This run uses the IHP SG13G2 PDK with a modified .lib file. The gates' delay, capacitance and power values were changed, so the results differ from those of the original IHP SG13G2. The other PDK files (.lef, .gds, wire RC) are unchanged.

### config.mk
export PLATFORM = ihp-sg13g2
export DESIGN_NAME = rom_fetch_ctrl
export DESIGN_NICKNAME = d
export VERILOG_FILES = /design/src/rtl/rom_fetch_pkg.sv /design/src/rtl/rom_fetch_pc.sv /design/src/rtl/rom_fetch_ctrl.sv
export SDC_FILE = /design/constraint.sdc
export NUM_CORES = 1
export LEC_CHECK = 0
export ABC_AREA = 1
export ABC_CLOCK_PERIOD_IN_PS = 1390
export BUFFER_PORTS_ARGS = -buffer_cell sg13g2_buf_4
export CORE_MARGIN = 24
export CORE_UTILIZATION = 40
export CTS_CLUSTER_SIZE = 5
export DETAILED_ROUTE_END_ITERATION = 8
export LIB_FILES = /design/modified/sg13g2_stdcell_typ_1p20V_25C.lib
export PLACE_DENSITY = 0.76
export SYNTH_ARGS = -nofsm -noshare
export SYNTH_HDL_FRONTEND = slang
export SYNTH_SLANG_ARGS = --single-unit
### constraint.sdc
create_clock -name i_clk -period 1.39 [get_ports i_clk]
set_input_delay 0.0695 -clock i_clk [delete_from_list [all_inputs] [get_ports i_clk]]
set_output_delay 0.0695 -clock i_clk [all_outputs]
set_load 0.02 [all_outputs]
### src/rtl/rom_fetch_pkg.sv
// rom_fetch_pkg: shared types and default sizes for the ROM fetch controller.
//   state_e : controller states (fetch address/data, hold, halt, debug address/data)
//   ret_e   : state to resume after a debug read
// Debug states are only reachable when ROM_FETCH_DEBUG_EN is defined.
package rom_fetch_pkg;

    localparam int ADDR_W_DEF = 4;
    localparam int DATA_W_DEF = 8;

    typedef enum logic [2:0] {
        FETCH_A,
        FETCH_D,
        HOLD,
        HALT,
        DBG_A,
        DBG_D
    } state_e;

    typedef enum logic [1:0] {
        RET_FETCH,
        RET_HOLD,
        RET_HALT
    } ret_e;

endpackage

### src/rtl/rom_fetch_pc.sv
// rom_fetch_pc: next-fetch program counter.
//   i_clk, i_rst   : clock, synchronous active-high reset (loads RESET_PC)
//   i_load         : decoder handshake; advance or jump
//   i_jump         : take i_jump_addr instead of i_pc+1 on load
//   i_jump_addr    : jump target
//   i_pc           : address of the instruction being accepted
//   o_pc_next      : next fetch address, already reflecting a load this cycle
module rom_fetch_pc
    import rom_fetch_pkg::*;
#(
    parameter int ADDR_W   = ADDR_W_DEF,
    parameter int RESET_PC = 0
) (
    input  logic              i_clk,
    input  logic              i_rst,
    input  logic              i_load,
    input  logic              i_jump,
    input  logic [ADDR_W-1:0] i_jump_addr,
    input  logic [ADDR_W-1:0] i_pc,
    output logic [ADDR_W-1:0] o_pc_next
);

    logic [ADDR_W-1:0] pc_q, pc_d;

    // Increment wraps naturally modulo 2^ADDR_W.
    always_comb begin
        pc_d = pc_q;
        if (i_load) pc_d = i_jump ? i_jump_addr : i_pc + ADDR_W'(1);
    end

    always_ff @(posedge i_clk) begin
        if (i_rst) pc_q <= ADDR_W'(RESET_PC);
        else       pc_q <= pc_d;
    end

    // Exposing the next value lets the ROM address register load it in the
    // same edge as the handshake.
    assign o_pc_next = pc_d;

endmodule

### src/rtl/rom_fetch_ctrl.sv
// rom_fetch_ctrl: instruction-fetch sequencer and ROM arbiter.
//   i_clk, i_rst              : clock, synchronous active-high reset
//   o_rom_addr, o_rom_enable  : registered ROM address / output enable
//   i_rom_data                : ROM data bus (valid one cycle after address)
//   o_instr, o_pc, o_valid    : instruction register offered to the decoder
//   i_ready                   : decoder accepts o_instr
//   i_jump, i_jump_addr       : redirect next fetch (sampled on handshake)
//   i_halt, o_halted          : stop fetching after this instruction
//   i_dbg_req, i_dbg_addr     : debug read request (level) and address
//   o_dbg_ack, o_dbg_data     : one-cycle ack and held debug read word
// Build option ROM_FETCH_DEBUG_EN: enables the debug read path; otherwise the
// debug inputs are ignored and o_dbg_ack/o_dbg_data read 0.
module rom_fetch_ctrl
    import rom_fetch_pkg::*;
#(
    parameter int ADDR_W   = ADDR_W_DEF,
    parameter int DATA_W   = DATA_W_DEF,
    parameter int RESET_PC = 0
) (
    input  logic              i_clk,
    input  logic              i_rst,
    output logic [ADDR_W-1:0] o_rom_addr,
    output logic              o_rom_enable,
    input  logic [DATA_W-1:0] i_rom_data,
    output logic [DATA_W-1:0] o_instr,
    output logic [ADDR_W-1:0] o_pc,
    output logic              o_valid,
    input  logic              i_ready,
    input  logic              i_jump,
    input  logic [ADDR_W-1:0] i_jump_addr,
    input  logic              i_halt,
    output logic              o_halted,
    input  logic              i_dbg_req,
    input  logic [ADDR_W-1:0] i_dbg_addr,
    output logic              o_dbg_ack,
    output logic [DATA_W-1:0] o_dbg_data
);

    state_e            state_q, state_d;
    logic [ADDR_W-1:0] rom_addr_q, rom_addr_d;
    logic              rom_en_q, rom_en_d;
    logic [DATA_W-1:0] instr_q;
    logic [ADDR_W-1:0] pc_q;
    logic [ADDR_W-1:0] pc_next;
    logic              handshake;

    assign handshake = (state_q == HOLD) && i_ready;

    rom_fetch_pc #(
        .ADDR_W   (ADDR_W),
        .RESET_PC (RESET_PC)
    ) u_pc (
        .i_clk       (i_clk),
        .i_rst       (i_rst),
        .i_load      (handshake),
        .i_jump      (i_jump),
        .i_jump_addr (i_jump_addr),
        .i_pc        (pc_q),
        .o_pc_next   (pc_next)
    );

`ifdef ROM_FETCH_DEBUG_EN
    ret_e              ret_q, ret_d;
    logic              dbg_ack_q;
    logic [DATA_W-1:0] dbg_data_q;
    logic              dbg_ok;

    // Masking the request during ack keeps a held level from re-granting
    // before the requester has seen its data.
    assign dbg_ok = i_dbg_req && !dbg_ack_q;
`else
    logic unused_dbg;
    assign unused_dbg = ^{i_dbg_req, i_dbg_addr};
`endif

    always_comb begin
        state_d = state_q;
`ifdef ROM_FETCH_DEBUG_EN
        ret_d   = ret_q;
`endif
        case (state_q)
            FETCH_A: state_d = FETCH_D;
            FETCH_D: state_d = HOLD;
            HOLD: begin
                if (handshake) begin
                    if (i_halt) state_d = HALT;
`ifdef ROM_FETCH_DEBUG_EN
                    // Debug wins here, but always returns to a fetch.
                    else if (dbg_ok) begin
                        state_d = DBG_A;
                        ret_d   = RET_FETCH;
                    end
`endif
                    else state_d = FETCH_A;
                end
`ifdef ROM_FETCH_DEBUG_EN
                else if (dbg_ok) begin
                    state_d = DBG_A;
                    ret_d   = RET_HOLD;
                end
`endif
            end
            HALT: begin
`ifdef ROM_FETCH_DEBUG_EN
                if (dbg_ok) begin
                    state_d = DBG_A;
                    ret_d   = RET_HALT;
                end
`endif
            end
`ifdef ROM_FETCH_DEBUG_EN
            DBG_A: state_d = DBG_D;
            DBG_D: begin
                case (ret_q)
                    RET_HOLD: state_d = HOLD;
                    RET_HALT: state_d = HALT;
                    default:  state_d = FETCH_A;
                endcase
            end
`endif
            default: state_d = FETCH_A;
        endcase

        // Address and enable are registered off the next state so the ROM
        // sees them during the matching state.
        rom_addr_d = rom_addr_q;
        if (state_d == FETCH_A) rom_addr_d = pc_next;
`ifdef ROM_FETCH_DEBUG_EN
        if (state_d == DBG_A) rom_addr_d = i_dbg_addr;
`endif
        rom_en_d = (state_d == FETCH_D) || (state_d == DBG_D);
    end

    always_ff @(posedge i_clk) begin
        if (i_rst) begin
            state_q    <= FETCH_A;
            rom_addr_q <= ADDR_W'(RESET_PC);
            rom_en_q   <= 1'b0;
            instr_q    <= '0;
            pc_q       <= '0;
        end else begin
            state_q    <= state_d;
            rom_addr_q <= rom_addr_d;
            rom_en_q   <= rom_en_d;
            if (state_q == FETCH_D) begin
                instr_q <= i_rom_data;
                pc_q    <= rom_addr_q;
            end
        end
    end

`ifdef ROM_FETCH_DEBUG_EN
    always_ff @(posedge i_clk) begin
        if (i_rst) begin
            ret_q      <= RET_FETCH;
            dbg_ack_q  <= 1'b0;
            dbg_data_q <= '0;
        end else begin
            ret_q     <= ret_d;
            dbg_ack_q <= (state_q == DBG_D);
            if (state_q == DBG_D) dbg_data_q <= i_rom_data;
        end
    end

    assign o_dbg_ack  = dbg_ack_q;
    assign o_dbg_data = dbg_data_q;
`else
    assign o_dbg_ack  = 1'b0;
    assign o_dbg_data = '0;
`endif

    assign o_rom_addr   = rom_addr_q;
    assign o_rom_enable = rom_en_q;
    assign o_instr      = instr_q;
    assign o_pc         = pc_q;
    assign o_valid      = (state_q == HOLD);
    assign o_halted     = (state_q == HALT);

endmodule

### ihp-sg13g2_excerpts/config.mk
# From ihp-sg13g2/config.mk (excerpt)
# The design's config.mk overrides what is set with ?=.
export DONT_USE_CELLS += \
sg13g2_lgcp_1 \
sg13g2_sighold \
sg13g2_slgcp_1 \
sg13g2_dfrbp_2
export CORE_MARGIN ?= 17.5
export PLACE_DENSITY ?= 0.65
export MIN_ROUTING_LAYER    ?= Metal2
export MAX_ROUTING_LAYER    ?= Metal5
### ihp-sg13g2_excerpts/tech.lef
# From ihp-sg13g2/lef/sg13g2_tech.lef (excerpt)
LAYER Metal2
  TYPE ROUTING ;
  DIRECTION VERTICAL ;
  PITCH 0.48 ;
  WIDTH 0.20 ;
END Metal2
LAYER Metal3
  TYPE ROUTING ;
  DIRECTION HORIZONTAL ;
  PITCH 0.42 ;
  WIDTH 0.20 ;
END Metal3
LAYER Metal4
  TYPE ROUTING ;
  DIRECTION VERTICAL ;
  PITCH 0.48 ;
  WIDTH 0.20 ;
END Metal4
LAYER Metal5
  TYPE ROUTING ;
  DIRECTION HORIZONTAL ;
  PITCH 0.42 ;
  WIDTH 0.20 ;
END Metal5
# From ihp-sg13g2/lef/sg13g2_stdcell.lef (excerpt)
SITE CoreSite
  CLASS CORE ;
  SIZE 0.48 BY 3.78 ;
END CoreSite
### ihp-sg13g2_excerpts/setRC.tcl
# From ihp-sg13g2/setRC.tcl (excerpt)
# kohm/um and pF/um, for estimates until the routed wires are extracted.
set_layer_rc -layer Metal2 -resistance 2.53519E-03 -capacitance 1.69121E-04
set_layer_rc -layer Metal3 -resistance 1.54329E-03 -capacitance 1.82832E-04
set_layer_rc -layer Metal4 -resistance 6.31424E-04 -capacitance 1.66454E-04
set_layer_rc -layer Metal5 -resistance 6.84051E-04 -capacitance 8.57431E-05
set_wire_rc -signal -resistance 2.07259E-03 -capacitance 1.73072E-04
set_wire_rc -clock -resistance 2.48603E-03 -capacitance 1.44812E-04
### ihp-sg13g2_excerpts/modified/cells.lib
/* Modified .lib (not the original IHP SG13G2 values) */
/* An excerpt, not the whole library; the values are the modified ones that the flow read. Cells:
   for some kinds of gate, the type with the most total area after synthesis (run 1). It also covers
   part of the worst setup path after synthesis (run 1). Delay tables are given for some arcs of
   that path, cut to the rows and columns near its slews and loads. Further tables are examples,
   with their first few index points only. Everything else is left out. */
/* /design/modified/sg13g2_stdcell_typ_1p20V_25C.lib (modified) */
library (sg13g2_stdcell_typ_1p20V_25C) {
  delay_model : table_lookup;
  capacitive_load_unit (1,pf);
  leakage_power_unit : "1pW";
  time_unit : "1ns";
  voltage_unit : "1V";
  nom_voltage : 1.2;
  power_lut_template (POWER_7x7ds1) {
    variable_1 : input_transition_time;
    variable_2 : total_output_net_capacitance;
  }
  lu_table_template (TIMING_DELAY_7x7ds1) {
    variable_1 : input_net_transition;
    variable_2 : total_output_net_capacitance;
  }
  power_lut_template (passive_POWER_7x1ds1) {
    variable_1 : input_transition_time;
  }
  cell (sg13g2_a21o_1) {
    area : 12.7008;
    cell_leakage_power : 115.556;
    pin (X) {
      direction : "output";
      function : "((A1*A2)+B1)";
      timing () {
        related_pin : "A1";
        timing_sense : positive_unate;
        timing_type : combinational;
        cell_rise (TIMING_DELAY_7x7ds1) {
          index_1 ("0.0186, 0.0966, 0.174");
          index_2 ("0.001, 0.0234");
          values ( \
            "0.100961, 0.189325", \
            "0.145804, 0.234324", \
            "0.177584, 0.267508" \
          );
        }
      }
    }
    pin (A1) {
      direction : "input";
      capacitance : 0.00274476;
    }
    pin (A2) {
      direction : "input";
      capacitance : 0.00283541;
    }
    pin (B1) {
      direction : "input";
      capacitance : 0.00265795;
    }
  }
  cell (sg13g2_buf_1) {
    area : 7.2576;
    cell_leakage_power : 91.5631;
    pin (X) {
      direction : "output";
      function : "A";
      timing () {
        related_pin : "A";
        timing_sense : positive_unate;
        timing_type : combinational;
        cell_rise (TIMING_DELAY_7x7ds1) {
          index_1 ("0.0186, 0.0966, 0.174");
          index_2 ("0.001, 0.0234, 0.039");
          values ( \
            "0.0417488, 0.0968646, 0.133468", \
            "0.0696984, 0.125352, 0.162015", \
            "0.0871819, 0.143454, 0.180048" \
          );
        }
      }
    }
    pin (A) {
      direction : "input";
      capacitance : 0.00278397;
    }
  }
  cell (sg13g2_dfrbpq_1) {
    area : 48.9888;
    cell_leakage_power : 336.941;
    pin (Q) {
      direction : "output";
      function : "IQ";
      timing () {
        related_pin : "CLK";
        timing_sense : non_unate;
        timing_type : rising_edge;
        cell_fall (TIMING_DELAY_7x7ds1) {
          index_1 ("0.0186, 0.0966");
          index_2 ("0.001, 0.0234, 0.039");
          values ( \
            "0.182056, 0.246759, 0.287603", \
            "0.226435, 0.291287, 0.332292" \
          );
        }
      }
    }
    pin (CLK) {
      direction : "input";
      capacitance : 0.00379446;
      internal_power () {
        rise_power (passive_POWER_7x1ds1) {
          index_1 ("0.0186, 0.0966");
          values ( \
            "0.0104945, 0.0101275" \
          );
        }
      }
    }
    pin (D) {
      direction : "input";
      capacitance : 0.00194488;
    }
    pin (RESET_B) {
      direction : "input";
      capacitance : 0.00696872;
    }
    ff (IQ,IQN) {
      clear : "RESET_B'";
      clocked_on : "CLK";
      next_state : "D";
    }
  }
  cell (sg13g2_inv_1) {
    area : 5.4432;
    cell_leakage_power : 34.6518;
    pin (Y) {
      direction : "output";
      function : "!(A)";
      timing () {
        related_pin : "A";
        timing_sense : negative_unate;
        timing_type : combinational;
        cell_fall (TIMING_DELAY_7x7ds1) {
          index_1 ("0.0186, 0.0966");
          index_2 ("0.001, 0.0234");
          values ( \
            "0.0176966, 0.0642119", \
            "0.0353189, 0.104886" \
          );
        }
      }
      internal_power () {
        related_pin : "A";
        rise_power (POWER_7x7ds1) {
          index_1 ("0.0186, 0.0966");
          index_2 ("0.001, 0.0234, 0.039");
          values ( \
            "0.00217127, 0.00279212, 0.00278358", \
            "0.00217063, 0.00244652, 0.00255614" \
          );
        }
      }
    }
    pin (A) {
      direction : "input";
      capacitance : 0.00369901;
    }
  }
  cell (sg13g2_inv_4) {
    area : 10.8864;
    pin (Y) {
      direction : "output";
      function : "!(A)";
      timing () {
        related_pin : "A";
        timing_sense : negative_unate;
        timing_type : combinational;
        cell_rise (TIMING_DELAY_7x7ds1) {
          index_1 ("0.0186, 0.0966, 0.174");
          index_2 ("0.001, 0.0936");
          values ( \
            "0.0148719, 0.0751245", \
            "0.0276487, 0.112873", \
            "0.0337941, 0.142703" \
          );
        }
      }
    }
    pin (A) {
      direction : "input";
      capacitance : 0.0144752;
    }
  }
  cell (sg13g2_nand2_1) {
    area : 7.2576;
    cell_leakage_power : 48.7474;
    pin (Y) {
      direction : "output";
      function : "!(A*B)";
      internal_power () {
        related_pin : "B";
        rise_power (POWER_7x7ds1) {
          index_1 ("0.0186, 0.0966, 0.174");
          index_2 ("0.001, 0.0234, 0.039");
          values ( \
            "0.00201406, 0.00216639, 0.00214091", \
            "0.00185655, 0.00202584, 0.0020312", \
            "0.00197667, 0.00196217, 0.00200048" \
          );
        }
      }
    }
    pin (A) {
      direction : "input";
      capacitance : 0.0034054;
    }
    pin (B) {
      direction : "input";
      capacitance : 0.00351418;
    }
  }
  cell (sg13g2_nand2_2) {
    area : 10.8864;
    pin (Y) {
      direction : "output";
      function : "!(A*B)";
      timing () {
        related_pin : "A";
        timing_sense : negative_unate;
        timing_type : combinational;
        cell_fall (TIMING_DELAY_7x7ds1) {
          index_1 ("0.0186, 0.0966");
          index_2 ("0.001, 0.0468");
          values ( \
            "0.0233176, 0.107929", \
            "0.0408779, 0.142703" \
          );
        }
      }
    }
    pin (A) {
      direction : "input";
      capacitance : 0.00659811;
    }
    pin (B) {
      direction : "input";
      capacitance : 0.00674149;
    }
  }
  cell (sg13g2_nand3_1) {
    area : 9.072;
    pin (Y) {
      direction : "output";
      function : "!(A*B*C)";
      timing () {
        related_pin : "A";
        timing_sense : negative_unate;
        timing_type : combinational;
        cell_fall (TIMING_DELAY_7x7ds1) {
          index_1 ("0.0186, 0.0966, 0.174");
          index_2 ("0.001, 0.0234, 0.039");
          values ( \
            "0.0369009, 0.151404, 0.229577", \
            "0.0583133, 0.182348, 0.260966", \
            "0.0719319, 0.211956, 0.29213" \
          );
        }
      }
      timing () {
        related_pin : "B";
        timing_sense : negative_unate;
        timing_type : combinational;
        cell_fall (TIMING_DELAY_7x7ds1) {
          index_1 ("0.0186, 0.0966");
          index_2 ("0.001, 0.0234, 0.039");
          values ( \
            "0.0447844, 0.15846, 0.236581", \
            "0.0666128, 0.187375, 0.265889" \
          );
        }
      }
    }
    pin (A) {
      direction : "input";
      capacitance : 0.00339813;
    }
    pin (B) {
      direction : "input";
      capacitance : 0.0035512;
    }
    pin (C) {
      direction : "input";
      capacitance : 0.00351542;
    }
  }
  cell (sg13g2_o21ai_1) {
    area : 9.072;
    cell_leakage_power : 59.5208;
    pin (Y) {
      direction : "output";
      function : "!((A1+A2)*B1)";
      timing () {
        related_pin : "A1";
        timing_sense : negative_unate;
        timing_type : combinational;
        cell_rise (TIMING_DELAY_7x7ds1) {
          index_1 ("0.0186, 0.0966, 0.174");
          index_2 ("0.001, 0.0234");
          values ( \
            "0.0955833, 0.319787", \
            "0.136348, 0.366126", \
            "0.162854, 0.405784" \
          );
        }
      }
    }
    pin (A1) {
      direction : "input";
      capacitance : 0.00431558;
    }
    pin (A2) {
      direction : "input";
      capacitance : 0.00427597;
    }
    pin (B1) {
      direction : "input";
      capacitance : 0.00410833;
    }
  }
  cell (sg13g2_tiehi) {
    area : 7.2576;
    cell_leakage_power : 32.517;
    pin (L_HI) {
      direction : "output";
      function : "1";
    }
  }
}
Results with the modified .lib:
# Word level (Yosys, flattened, before mapping)
# Index checks and enable logic that the tools add are counted.
dict set report totals {
  ff_bits 24
  latch_bits 0
  mem_bits_rw 0
  rom_bits 0
  out_inout_bits 28
  wordCells 21
  memories 0
}
dict set report op_classes {
  n_addsub 1
  n_mul 0
  n_div 0
  order_cmp 0
  n_eq_ne 5
  shift 0
  mux 5
  bitwise 0
  n_reduce_logical 4
}
# op n
set ops {}
lappend ops {{case mux 3 bit (4 select lines)} 1}
lappend ops {{2-to-1 mux 4 bit} 2}
lappend ops {{== test 3 x 1 -> 1 bit, second input constant} 2}
lappend ops {{== test 3 x 2 -> 1 bit, second input constant} 2}
lappend ops {{logical NOT 3 bit} 2}
lappend ops {{adder 4 x 1 -> 4 bit, second input constant} 1}
lappend ops {{== test 3 bit, second input constant} 1}
lappend ops {{2-to-1 mux 3 bit} 1}
lappend ops {{2-to-1 mux 2 bit} 1}
lappend ops {{logical AND 1 bit} 1}
lappend ops {{logical OR 1 bit} 1}

# Depth between registers and ports, before layout
# Gate-level depths: netlist (run 1).
dict set report logic_depth {
  depth_word 6
  ltp_mapped 11
  mapped_depth_nobuf 11
}

# Cells and area by module
# Synthesis (run 1) repeated with hierarchy kept, for this count alone.
dict set report unflattened {
  hier_cells 178
  area_unflattened_um2 2474.8
}
# mod instances cells_each area_each_um2
set modules_own_cells {}
lappend modules_own_cells {rom_fetch_ctrl 1 130 1937.8}
lappend modules_own_cells {rom_fetch_pc 1 48 537.1}

# Least setup slack after synthesis (run 1)
# Ideal clock, no wire load.
dict set report synth_path {
  kind {flip-flop to flip-flop}
  startpoint {register state_q[0]}
  endpoint {register rom_addr_q[3], in the netlist o_rom_addr[3]}
  arrival_ns 0.702
  required_time_ns 1.254
  path_slack_ns 0.552
  stages_incl_launch_ff 9
  path_buffers 0
  synth_period_minus_slack_ns 0.838
  cell_sequence {dfrbpq_1 inv_4 nand2_2 inv_4 nand3_1 inv_2 nand3_1 nand2_1 inv_1}
}
dict set report synth_between {
  elab_chain_len 5
  elab_cells_between_ends 9
}
# element line_no
set synth_rtl {}
lappend synth_rtl {{start, declared} rom_fetch_ctrl.sv:39} ;# state_e state_q, state_d;
lappend synth_rtl {{start signal, assigned} rom_fetch_ctrl.sv:142} ;# state_q <= state_d;
lappend synth_rtl {{== test 3 x 2 -> 1 bit *} -}
lappend synth_rtl {{named net o_valid} rom_fetch_ctrl.sv:27} ;# output logic o_valid,
lappend synth_rtl {{logical AND 1 bit} rom_fetch_ctrl.sv:47} ;# assign handshake = (state_q == HOLD) && i_ready;
lappend synth_rtl {{2-to-1 mux 3 bit} rom_fetch_ctrl.sv:85} ;# if (handshake) begin
lappend synth_rtl {{case mux 3 bit (4 select lines)} rom_fetch_ctrl.sv:81} ;# case (state_q)
lappend synth_rtl {{logical NOT 3 bit} rom_fetch_ctrl.sv:127} ;# if (state_d == FETCH_A) rom_addr_d = pc_next;
lappend synth_rtl {{end signal, assigned} rom_fetch_ctrl.sv:137} ;# rom_addr_q <= ADDR_W'(RESET_PC);
lappend synth_rtl {{end signal, assigned} rom_fetch_ctrl.sv:143} ;# rom_addr_q <= rom_addr_d;
lappend synth_rtl {{end, declared} rom_fetch_ctrl.sv:40} ;# logic [ADDR_W-1:0] rom_addr_q, rom_addr_d;
# The timed path passes the listed nets; every way through them passes the cells marked *.
# A chain may end at the register's enable or synchronous reset.

# Worst setup path after layout (run 1)
dict set report layout_path {
  startpoint {register state_q[0]}
  endpoint {register instr_q[1], in the netlist o_instr[1]}
}
dict set report layout_between {
  elab_chain_len 1
}
# element line_no
set layout_rtl {}
lappend layout_rtl {{== test 3 x 1 -> 1 bit} rom_fetch_ctrl.sv:145} ;# if (state_q == FETCH_D) begin
lappend layout_rtl {{end signal, assigned} rom_fetch_ctrl.sv:146} ;# instr_q <= i_rom_data;
lappend layout_rtl {{end, declared} rom_fetch_ctrl.sv:42} ;# logic [DATA_W-1:0] instr_q;
# No other way between the ends.

# The excerpt's cells in the synthesized netlist (run 1)
# lib_cell n area_um2
set synth_cell_usage {}
lappend synth_cell_usage {dfrbpq_1 19 930.8}
lappend synth_cell_usage {nand2_1 35 254.0}
lappend synth_cell_usage {nand3_1 22 199.6}
lappend synth_cell_usage {inv_1 36 196.0}
lappend synth_cell_usage {buf_1 12 87.1}
lappend synth_cell_usage {inv_4 2 21.8}
lappend synth_cell_usage {nand2_2 2 21.8}
lappend synth_cell_usage {a21o_1 1 12.7}
lappend synth_cell_usage {o21ai_1 1 9.1}
lappend synth_cell_usage {tiehi 1 7.3}
lappend synth_cell_usage {{other types (5)} 26 230.4}
lappend synth_cell_usage {total 157 1970.4}

# Cell delays on the worst setup path before layout (run 1)
# Ideal clock, no wire load.
dict set report synth_path_start {
  kind {flip-flop to flip-flop}
  launch_clock_arrival_ns 0.0000
}
# lib_cell pins edges input_slew_ns load_cap_pF arc_delay_ns
set synth_path_arcs {}
lappend synth_path_arcs {dfrbpq_1 {CLK to Q} {rise to fall} 0.0000 0.0210 0.2291}
lappend synth_path_arcs {inv_4 {A to Y} {fall to rise} 0.0846 0.0170 0.0398}
lappend synth_path_arcs {nand2_2 {A to Y} {rise to fall} 0.0323 0.0168 0.0567}
lappend synth_path_arcs {inv_4 {A to Y} {fall to rise} 0.0571 0.0302 0.0440}
lappend synth_path_arcs {nand3_1 {A to Y} {rise to fall} 0.0393 0.0206 0.1451}
lappend synth_path_arcs {inv_2 {A to Y} {fall to rise} 0.1596 0.0146 0.0657}
lappend synth_path_arcs {nand3_1 {B to Y} {rise to fall} 0.0538 0.0034 0.0669}
lappend synth_path_arcs {nand2_1 {A to Y} {fall to rise} 0.0473 0.0038 0.0330}
lappend synth_path_arcs {inv_1 {A to Y} {rise to fall} 0.0263 0.0020 0.0215}
dict set report synth_capture {
  arrival_ns 0.7018
  required_time_ns 1.2540
  path_slack_ns 0.5523
}

Results with the modified .lib:
==> impl_metrics.csv, run 1 <==
group,metric,value,unit
status,status,"finished clean",
floorplanning,core-area,4500,um^2
synthesis,synth.area.top_cells,"dfrbpq_1 47%, nand2_1 13%, nand3_1 10%",
synthesis,synth_top_cell_by_area,"dfrbpq_1",
min_path,hold_path_class,"primary input to register",
routing,drc_errors,0,
power,ir_drop,0.0102,V
setup_path,cp-end-kind,"register",
global_route,track_usage,0.0457,
routing,post_drt_via_cell_ratio,4.52,
setup_path,cpMaxStageDelayCell,"dfrbpq_1",
routing,metal3RoutedLength,1.82,mm
setup_path,cp-start-kind,"register",
global_route,antenna_found_initial,0,
placed_design,portBuffers,35,
synthesis,ys_seq_area_frac,0.472,
routing,drt-initial-drc-count,38,
routing,drt_pass1_iterations,4,
cts,clockBufferDepth,2,
sta,post-route-min-period,1.09,ns
cts,cts_resized,0,
floorplanning,die_y,118,um
job,maxCapViolCount,0,
routing,avgRoutedWirePerCell,20.4,um
layout,layout_common_cells,"40 x buf_4, 37 x inv_1, 35 x nand2_1",
cts,cts_root_buf,"buf_4",
cts,clk_latency,0.16,ns
layout,antennaDiodeCount,0,
layout,syn_to_final_growth,35.9,%
sta,max_freq,915,MHz
synthesis,synth_seq_cells,19,
routing,vias,971,
routing,detail-route-antenna-nets,0,
global_route,grt_max_degree,9,
cts,cts.sinks,19,
cts,tritoncts,"done",
layout,final_common_cell,"buf_4",
sta,finalClockSkew,0.00215,ns
floorplanning,io_pins,50,
floorplanning,die_area,14000,um^2
layout,finalNetCount,238,
global_route,grt_first_pass_wirelength,6.83,mm
setup_path,cp.required,1.42,ns
synthesis,synth-warning-count,1,
sta,post-route-period-util,0.786,
cts,cts_hold_buffers,0,
sta,hold_viol_final,0,
cts,h-tree-depth,2,
sta,worstMarginPinSlew,0.212,ns
synthesis,post_synth.cell_area_avg,12.6,um^2
global_route,grt_pass1_vias,1055,
sta,drv_fanout,0,
synthesis,syn_inst,157,
floorplanning,die_w,118,um
setup_path,worstPathArrival,1.13,ns
routing,top_layer_used,"Metal4",
sta,setup_violations,0,
floorplanning,placementRows,17,
global_route,grt-ovfl-total,0,
placed_design,gp_congestion,0.536,
layout,fill_cells,262,
setup_path,r2r_slack,0.30,ns
placed_design,dpl.hpwl,3.61,mm
routing,routedLengthmetal2,2.50,mm
layout,drive_above_1_share,0.219,
setup_path,cp_max_fo,8,
min_path,holdPathStages,4,
setup_path,cpMostUsedCell,"inv_1",
routing,wl_metal4,63,um
cts,clk_pin_slew,0.04,ns
synthesis,netlist_area,1970,um^2
power,p_per_area,519,nW/um^2
setup_path,cp_slowest_stage_delay,0.29,ns
floorplanning,tap_cells,0,
setup_path,worstSetupPathType,"register to register",
cts,postCtsSetupBuffers,0,
synthesis,synth_top_area_frac,0.472,
synthesis,yosys.cell_types.count,15,
cts,cts_buffers,5,
routing,drt_wl_total,4.38,mm
sta,report.final.slew_viol_count,0,
floorplanning,start_util,0.438,
setup_path,crit_chain,"nand2_1, inv_1, buf_1, nand2b_1, nand3_1, inv_1",
setup_path,reg2reg_depth,6,
sta,tns,0,ns
sta,fin_hold_ws,0.108,ns
sta,grt_setup_unrepaired,"no",
sta,slew_headroom,0.916,
power,power.leakage,0.0772,uW
cells by family after synthesis:
kind of cell    after synthesis  synth area share
buf+inv                      54             0.170
simple gates                 80             0.339
flops                        19             0.472
compound gates                2            0.0110
other cells                   2           0.00737
power breakdown:
part	switching, uW	internal [uW]
Combinational	154	134
Clock	157	151
Sequential	28.1	765
cells in the mapped netlist:
| library cell | count |
|---|---|
| buf_2 | 1 |
| nand2_1 | 35 |
| nand2_2 | 2 |
| tielo | 1 |
| tiehi | 1 |
| dfrbpq_1 | 19 |
| o21ai_1 | 1 |
| nand3_1 | 22 |
| inv_2 | 3 |
| nand2b_1 | 20 |
| a21o_1 | 1 |
| nand4_1 | 1 |
| inv_4 | 2 |
| inv_1 | 36 |
| buf_1 | 12 |
layer usage:
layer / GRT usage / up-vias
Metal5: 0 / -
Metal4: 0 / 0
Metal2: 0.121 / 408
Metal3: 0.0684 / 11
Metal1: - / 552
path summary, 6_finish.rpt:
| path | start | to |
|---|---|---|
| hold / removal | i_rom_data[6] | o_instr[6]$_SDFFE_PP0P_ |
| setup reg to reg | state_q[0]$_SDFF_PP0_ | o_instr[1]$_SDFFE_PP0P_ |
| setup / recovery | state_q[0]$_SDFF_PP0_ | o_instr[1]$_SDFFE_PP0P_ |
| hold reg to reg | o_instr[7]$_SDFFE_PP0P_ | o_instr[7]$_SDFFE_PP0P_ |
area by class of cell:
| type | instances | area (um^2) | share of cell area |
|---|---|---|---|
| multi-input cells | 82 | 689 | 0.257 |
| flip-flops and latches | 19 | 931 | 0.348 |
| tie cells | 28 | 203 | 0.0759 |
| inverters | 41 | 240 | 0.0894 |
| repair buffers | 39 | 537 | 0.201 |
| clock inverters | 1 | 5.44 | 0.00203 |
| clock buffers | 5 | 72.6 | 0.0271 |
worst max-delay path: cells and delay by family, from the launching register on:
family,cells,cell delay (ns)
buffers and inverters,3,0.35
flip-flops,1,0.29
AND/OR/NAND/NOR,3,0.32
stage by stage:
step	std cells	power (uW)	utilization	worst slack [ns]	cell area, um^2
floorplan	183	967	-	0.552	2160
global placement	209	1080	0.577	0.365	2600
detailed placement	209	1090	0.577	0.315	2600
CTS	215	1400	0.595	0.297	2680
global route	215	1460	0.595	0.223	2680
finish	215	1390	0.595	0.298	2680
flip-flops by register name (all words and copies together) (netlist names):
name / cells
o_instr: 8
o_rom_addr: 4
o_rom_enable: 1
o_pc: 4
state_q: 2
Note: power is estimated with default switching activity, not from simulation.
==> run 2, diff against run 1 <==
ABC_AREA = 0   (was 1)
ABC_CLOCK_PERIOD_IN_PS = 1100   (was 1390)
PLACE_DENSITY = 0.78   (was 0.76)
clock period = 1.1 ns   (was 1.39 ns; I/O delays follow)
Results with the modified .lib:
==> run 2 against run 1 <==
Synthesized cell count is 29% lower; clock power fell by 9.7%; sequential cell count unchanged; die area down 7.1%; power increased by 4.2%; non-clock buffer count increased by 10; utilization is 2.9 points higher; register-to-register slack got worse by 0.19 ns; clock skew increased by 0.0023 ns; setup slack lost 0.19 ns; cell area fell by 7.4%.
==> impl_metrics.csv, run 2 <==
group,metric,value,unit
status,status,"finished clean",
floorplanning,placementRows,16,
sta,hold_viol_final,0,
power,ir_drop,0.0127,V
floorplanning,die_y,114,um
routing,drt-initial-drc-count,63,
setup_path,r2r_slack,0.11,ns
synthesis,synth_ff_type,"dfrbpq_1",
layout,largest_reg_flops,8,
cts,cts.sinks,19,
synthesis,synth-warning-count,1,
cts,tritoncts,"done",
sta,grt_setup_unrepaired,"no",
synthesis,syn_inst,112,
layout,antennaDiodeCount,0,
global_route,grt-ovfl-total,0,
routing,detail-route-antenna-nets,0,
sta,finalClockSkew,0.00447,ns
routing,vias,850,
layout,drive_above_1_share,0.257,
sta,fin_hold_ws,0.0379,ns
synthesis,synth_most_common_cell,"nand2_1",
cts,cts_buffers,5,
floorplanning,tap_cells,0,
job,maxCapViolCount,0,
layout,fill_cells,229,
cts,clockBufferDepth,2,
synthesis,netlist_area,1740,um^2
setup_path,worstSetupPathType,"register to register",
cts,clk_pin_slew,0.06,ns
global_route,grt_first_pass_wirelength,5.96,mm
synthesis,post_synth.cell_area_avg,15.5,um^2
power,power.leakage,0.0644,uW
cts,cts_hold_buffers,0,
placed_design,gp_congestion,0.505,
global_route,grt_max_degree,9,
synthesis,synth_top_area_frac,0.536,
placed_design,portBuffers,35,
routing,post_drt_via_cell_ratio,4.75,
routing,avgRoutedWirePerCell,21.8,um
layout,finalNetCount,202,
sta,slew_headroom,0.939,
layout,final_common_cell,"buf_4",
setup_path,cp-start-kind,"register",
synthesis,synth_seq_cells,19,
floorplanning,die_area,13000,um^2
floorplanning,die_w,114,um
synthesis,synth_top_cell_by_area,"dfrbpq_1",
global_route,track_usage,0.0446,
sta,post-route-min-period,0.993,ns
global_route,antenna_found_initial,0,
sta,tns,0,ns
placed_design,dpl.hpwl,3.34,mm
synthesis,synth.area.top_cells,"dfrbpq_1 54%, nand2_1 12%, a21oi_1 7.8%",
min_path,hold_path_class,"primary input to register",
floorplanning,core-area,3980,um^2
routing,drt_pass1_iterations,3,
sta,max_freq,1010,MHz
routing,drc_errors,0,
synthesis,synth_common_cells,"29 x nand2_1, 19 x dfrbpq_1, 15 x a21oi_1, 12 x buf_1",
floorplanning,io_pins,50,
layout,layout.area.seq,933,um^2
power,p_per_area,584,nW/um^2
cts,clk_latency,0.17,ns
layout,layout_common_cells,"35 x buf_4, 29 x nand2_1, 19 x tiehi",
placed_design,dp.cells,172,
setup_path,cp.required,1.10,ns
sta,worstMarginPinSlew,0.152,ns
sta,drv_fanout,0,
sta,post-route-period-util,0.902,
synthesis,yosys.cell_types.count,24,
cts,cts_root_buf,"buf_2",
setup_path,cp-end-kind,"register",
sta,setup_violations,0,
sta,report.final.slew_viol_count,0,
routing,drt_wl_total,3.91,mm
layout,syn_to_final_growth,42.7,%
layout,fin_cells,179,
setup_path,cp_max_fo,5,
synthesis,ys_seq_area_frac,0.536,
cts,h-tree-depth,2,
setup_path,worstPathArrival,1.00,ns
layout,multi_input_area,677,um^2
floorplanning,start_util,0.437,
global_route,grt_pass1_vias,925,
run 2: path summary, 6_finish.rpt:
kind | cells after the start | start | to
max reg2reg | 5 | state_q[0]$_SDFF_PP0_ | o_rom_addr[0]$_SDFFE_PP0P_
min | 2 | i_rst | o_pc[1]$_SDFFE_PP0P_
max | 5 | state_q[0]$_SDFF_PP0_ | o_rom_addr[0]$_SDFFE_PP0P_
min reg2reg | 2 | o_instr[3]$_SDFFE_PP0P_ | o_instr[3]$_SDFFE_PP0P_
run 2: per-layer routing:
metal,vias to the layer above,GRT usage,wire (um)
Metal3,10,0.0720,1780
Metal2,366,0.111,2080
Metal5,-,0,0
Metal1,474,-,-
Metal4,0,0,40
run 2: power breakdown:
group          internal (uW)  switching, uW  total, uW
clock                    105            173        278
combinational            106            121        227
sequential               928           15.6        943
run 2: cells by family after synthesis:
kind of cell    after synthesis  share of synthesized area
flops                        19                      0.536
mux                           1                     0.0104
simple gates                 55                      0.267
other cells                   2                    0.00835
buf+inv                      15                     0.0668
xor+xnor                      2                     0.0167
compound gates               18                     0.0950
run 2: worst max-delay path, cell delays in order, from the launching register on:
cell,delay (ns)
dfrbpq_2,0.25
nand3b_1,0.11
buf_1,0.09
nor2_2,0.13
nor2_1,0.11
nor3_2,0.14
run 2: what timing repair did:
item,in CTS,in global routing
resized for setup,0,1
setup buffers,0,1
setup endpoints to repair,0,3
run 2: through the flow:
stage          cell area (um^2)   util  power, uW  setup WS [ns]
2_1_floorplan              1930      -       1080          0.119
3_3_place_gp               2420  0.609       1180          0.134
3_5_place_dp               2420  0.609       1180          0.105
4_1_cts                    2470  0.621       1460         0.0800
5_1_grt                    2480  0.624       1510         0.0156
6_report                   2480  0.624       1450          0.107
run 2: cell type report:
cell class	instances	area share
Timing Repair Buffer	49	0.247
Clock buffer	5	0.0183
Clock inverter	1	0.00219
Sequential cell	19	0.376
Tie cell	28	0.0819
Multi-Input combinational cell	76	0.273
Inverter	1	0.00219
==> run 3, diff against run 2 <==
ABC_AREA = 1   (was 0)
PLACE_DENSITY = 0.76   (was 0.78)
Results with the modified .lib:
==> run 3 against run 2 <==
Via count rose by 13%; largest cell class unchanged; first-iteration DRC count fell by 32%; die area rose by 7.6%; power rose by 21%; critical path type unchanged; utilization fell by 2.4 points; setup slack improved by 0.040 ns; cell count rose by 21%; clock skew fell by 0.0015 ns; sequential cell count did not move; critical endpoint is now o_rom_addr[3]$_SDFFE_PP0P_; clock power rose by 35%; non-clock buffer count fell by 9.
==> impl_metrics.csv, run 3 (synthesis results as in run 1) <==
group,metric,value,unit
sta,max_freq,1050,MHz
layout,antennaDiodeCount,0,
setup_path,cp-end-kind,"register",
cts,cts_buffers,5,
routing,metal3RoutedLength,1.77,mm
layout,layout_common_cells,"40 x buf_4, 37 x inv_1, 35 x nand2_1",
cts,h-tree-depth,2,
cts,tritoncts,"done",
floorplanning,die_y,118,um
cts,clk_latency,0.16,ns
power,ir_drop,0.00503,V
setup_path,cp-start-kind,"register",
placed_design,gp_congestion,0.530,
cts,cts_hold_buffers,0,
layout,layout.area.seq,931,um^2
sta,report.final.slew_viol_count,0,
power,intPower,1340,uW
cts,clockBufferDepth,2,
global_route,track_usage,0.0439,
sta,hold_viol_final,0,
power,power.leakage,0.0762,uW
sta,setup_violations,0,
power,seqPwrFrac,0.572,
layout,syn_to_final_growth,37.1,%
global_route,grt_first_pass_wirelength,6.52,mm
layout,fill_cells,261,
setup_path,cp.required,1.13,ns
routing,drc_errors,0,
sta,post-route-min-period,0.953,ns
routing,vias,963,
routing,post_drt_via_cell_ratio,4.46,
power,switchingPower,415,uW
placed_design,post-place-ws,0.162,ns
setup_path,crit_path_end,"o_rom_addr[3]$_SDFFE_PP0P_",
power,p_per_area,648,nW/um^2
power,finalPower,1750,uW
status,status,"finished clean",
sta,drv_fanout,0,
setup_path,worstSetupPathType,"register to register",
setup_path,r2r-end,"o_rom_addr[3]$_SDFFE_PP0P_",
power,p_clk_frac,0.215,
cts,cts_root_buf,"buf_4",
cts,cts.sinks,19,
setup_path,worstPathArrival,0.98,ns
sta,fin_hold_ws,0.0986,ns
global_route,antenna_found_initial,0,
setup_path,cp_max_fo,5,
floorplanning,core-area,4500,um^2
routing,routedLengthmetal2,2.38,mm
power,power_frac_comb,0.213,
layout,multi_input_area,689,um^2
sta,slew_headroom,0.912,
setup_path,r2r-start,"state_q[0]$_SDFF_PP0_",
global_route,grt_max_degree,9,
layout,finalNetCount,239,
sta,tns,0,ns
routing,wl_metal4,48,um
layout,largest_reg_flops,8,
floorplanning,die_area,14000,um^2
cts,cts_resized,0,
routing,detail-route-antenna-nets,0,
global_route,grt-ovfl-total,0,
layout,fin_cells,216,
setup_path,reg2reg_depth,9,
sta,setup_ws,0.147,ns
min_path,holdPathStages,4,
layout,drive_above_1_share,0.222,
routing,avgRoutedWirePerCell,19.4,um
placed_design,dp.cells,210,
floorplanning,die_w,118,um
min_path,hold_path_class,"primary input to register",
placed_design,dpl.hpwl,3.58,mm
routing,drt-initial-drc-count,43,
sta,post-route-period-util,0.866,
sta,worstMarginPinSlew,0.221,ns
power,switching_share,0.237,
setup_path,r2r_slack,0.15,ns
cts,postCtsSetupBuffers,0,
routing,drt_wl_total,4.19,mm
routing,drt_pass1_iterations,4,
setup_path,startpoint,"state_q[0]$_SDFF_PP0_",
sta,finalClockSkew,0.00296,ns
job,maxCapViolCount,0,
floorplanning,start_util,0.438,
floorplanning,placementRows,17,
floorplanning,tap_cells,0,
placed_design,portBuffers,35,
global_route,grt_pass1_vias,1007,
layout,final_common_cell,"buf_4",
cts,clk_pin_slew,0.04,ns
sta,grt_setup_unrepaired,"no",
floorplanning,io_pins,50,
run 3: cell count changes in the layout (fill, tap and decap cells not counted), moves of 6 or more:
cell      change
buf_1         -9
nand2_1       +6
buf_2         -6
inv_1        +35
a21oi_1      -15
nand2b_1     +15
nand3_1      +20
run 3: worst max-delay path, cell delays in order, from the launching register on:
cell and delay [ns]:
dfrbpq_1 0.26, inv_4 0.05, nand2_2 0.07, inv_4 0.04, nand3_1 0.19, nand2_1 0.06
nand2_1 0.05, inv_1 0.03, nand2_1 0.04, inv_1 0.03
run 3: metal layers:
layer   global-route usage  vias to the layer above  share of wire
Metal5                   0                        -              0
Metal4                   0                        0          0.011
Metal3              0.0645                       12           0.42
Metal2               0.117                      400           0.57
Metal1                   -                      551              -
run 3: worst min path at each step:
| stage | startpoint | to | slack (ns) |
|---|---|---|---|
| after floorplan | i_rom_data[0] | o_instr[0]$_SDFFE_PP0P_ | 0.21 |
| after global placement | i_rom_data[7] | o_instr[7]$_SDFFE_PP0P_ | 0.26 |
| after detailed placement | i_rom_data[2] | o_instr[2]$_SDFFE_PP0P_ | 0.27 |
| after CTS | i_rom_data[2] | o_instr[2]$_SDFFE_PP0P_ | 0.09 |
| after global routing | i_rom_data[2] | o_instr[2]$_SDFFE_PP0P_ | 0.09 |
| final | i_rom_data[2] | o_instr[2]$_SDFFE_PP0P_ | 0.1 |
run 3: power groups by stage:
stage | clock network (uW) | registers, uW | logic [uW]
final | 376 | 1000 | 373
after global routing | 422 | 1010 | 412
after CTS | 390 | 1000 | 376
after detailed placement | 0 | 1010 | 374
after global placement | 0 | 1010 | 366
after floorplan | 0 | 1030 | 188
run 3: final cells by class:
class | count | share of cell area
clock buffer | 5 | 0.0269
clock inverter | 1 | 0.00201
inverter | 41 | 0.0887
multi-input combinational | 82 | 0.255
sequential | 19 | 0.345
tie | 28 | 0.0752
timing repair buffer | 40 | 0.208
run 3: per-stage QoR:
step / util / cell area, um^2
global placement: 0.583 / 2620
finish: 0.600 / 2700
CTS: 0.600 / 2700
floorplan: - / 2160
detailed placement: 0.583 / 2620
global route: 0.600 / 2700
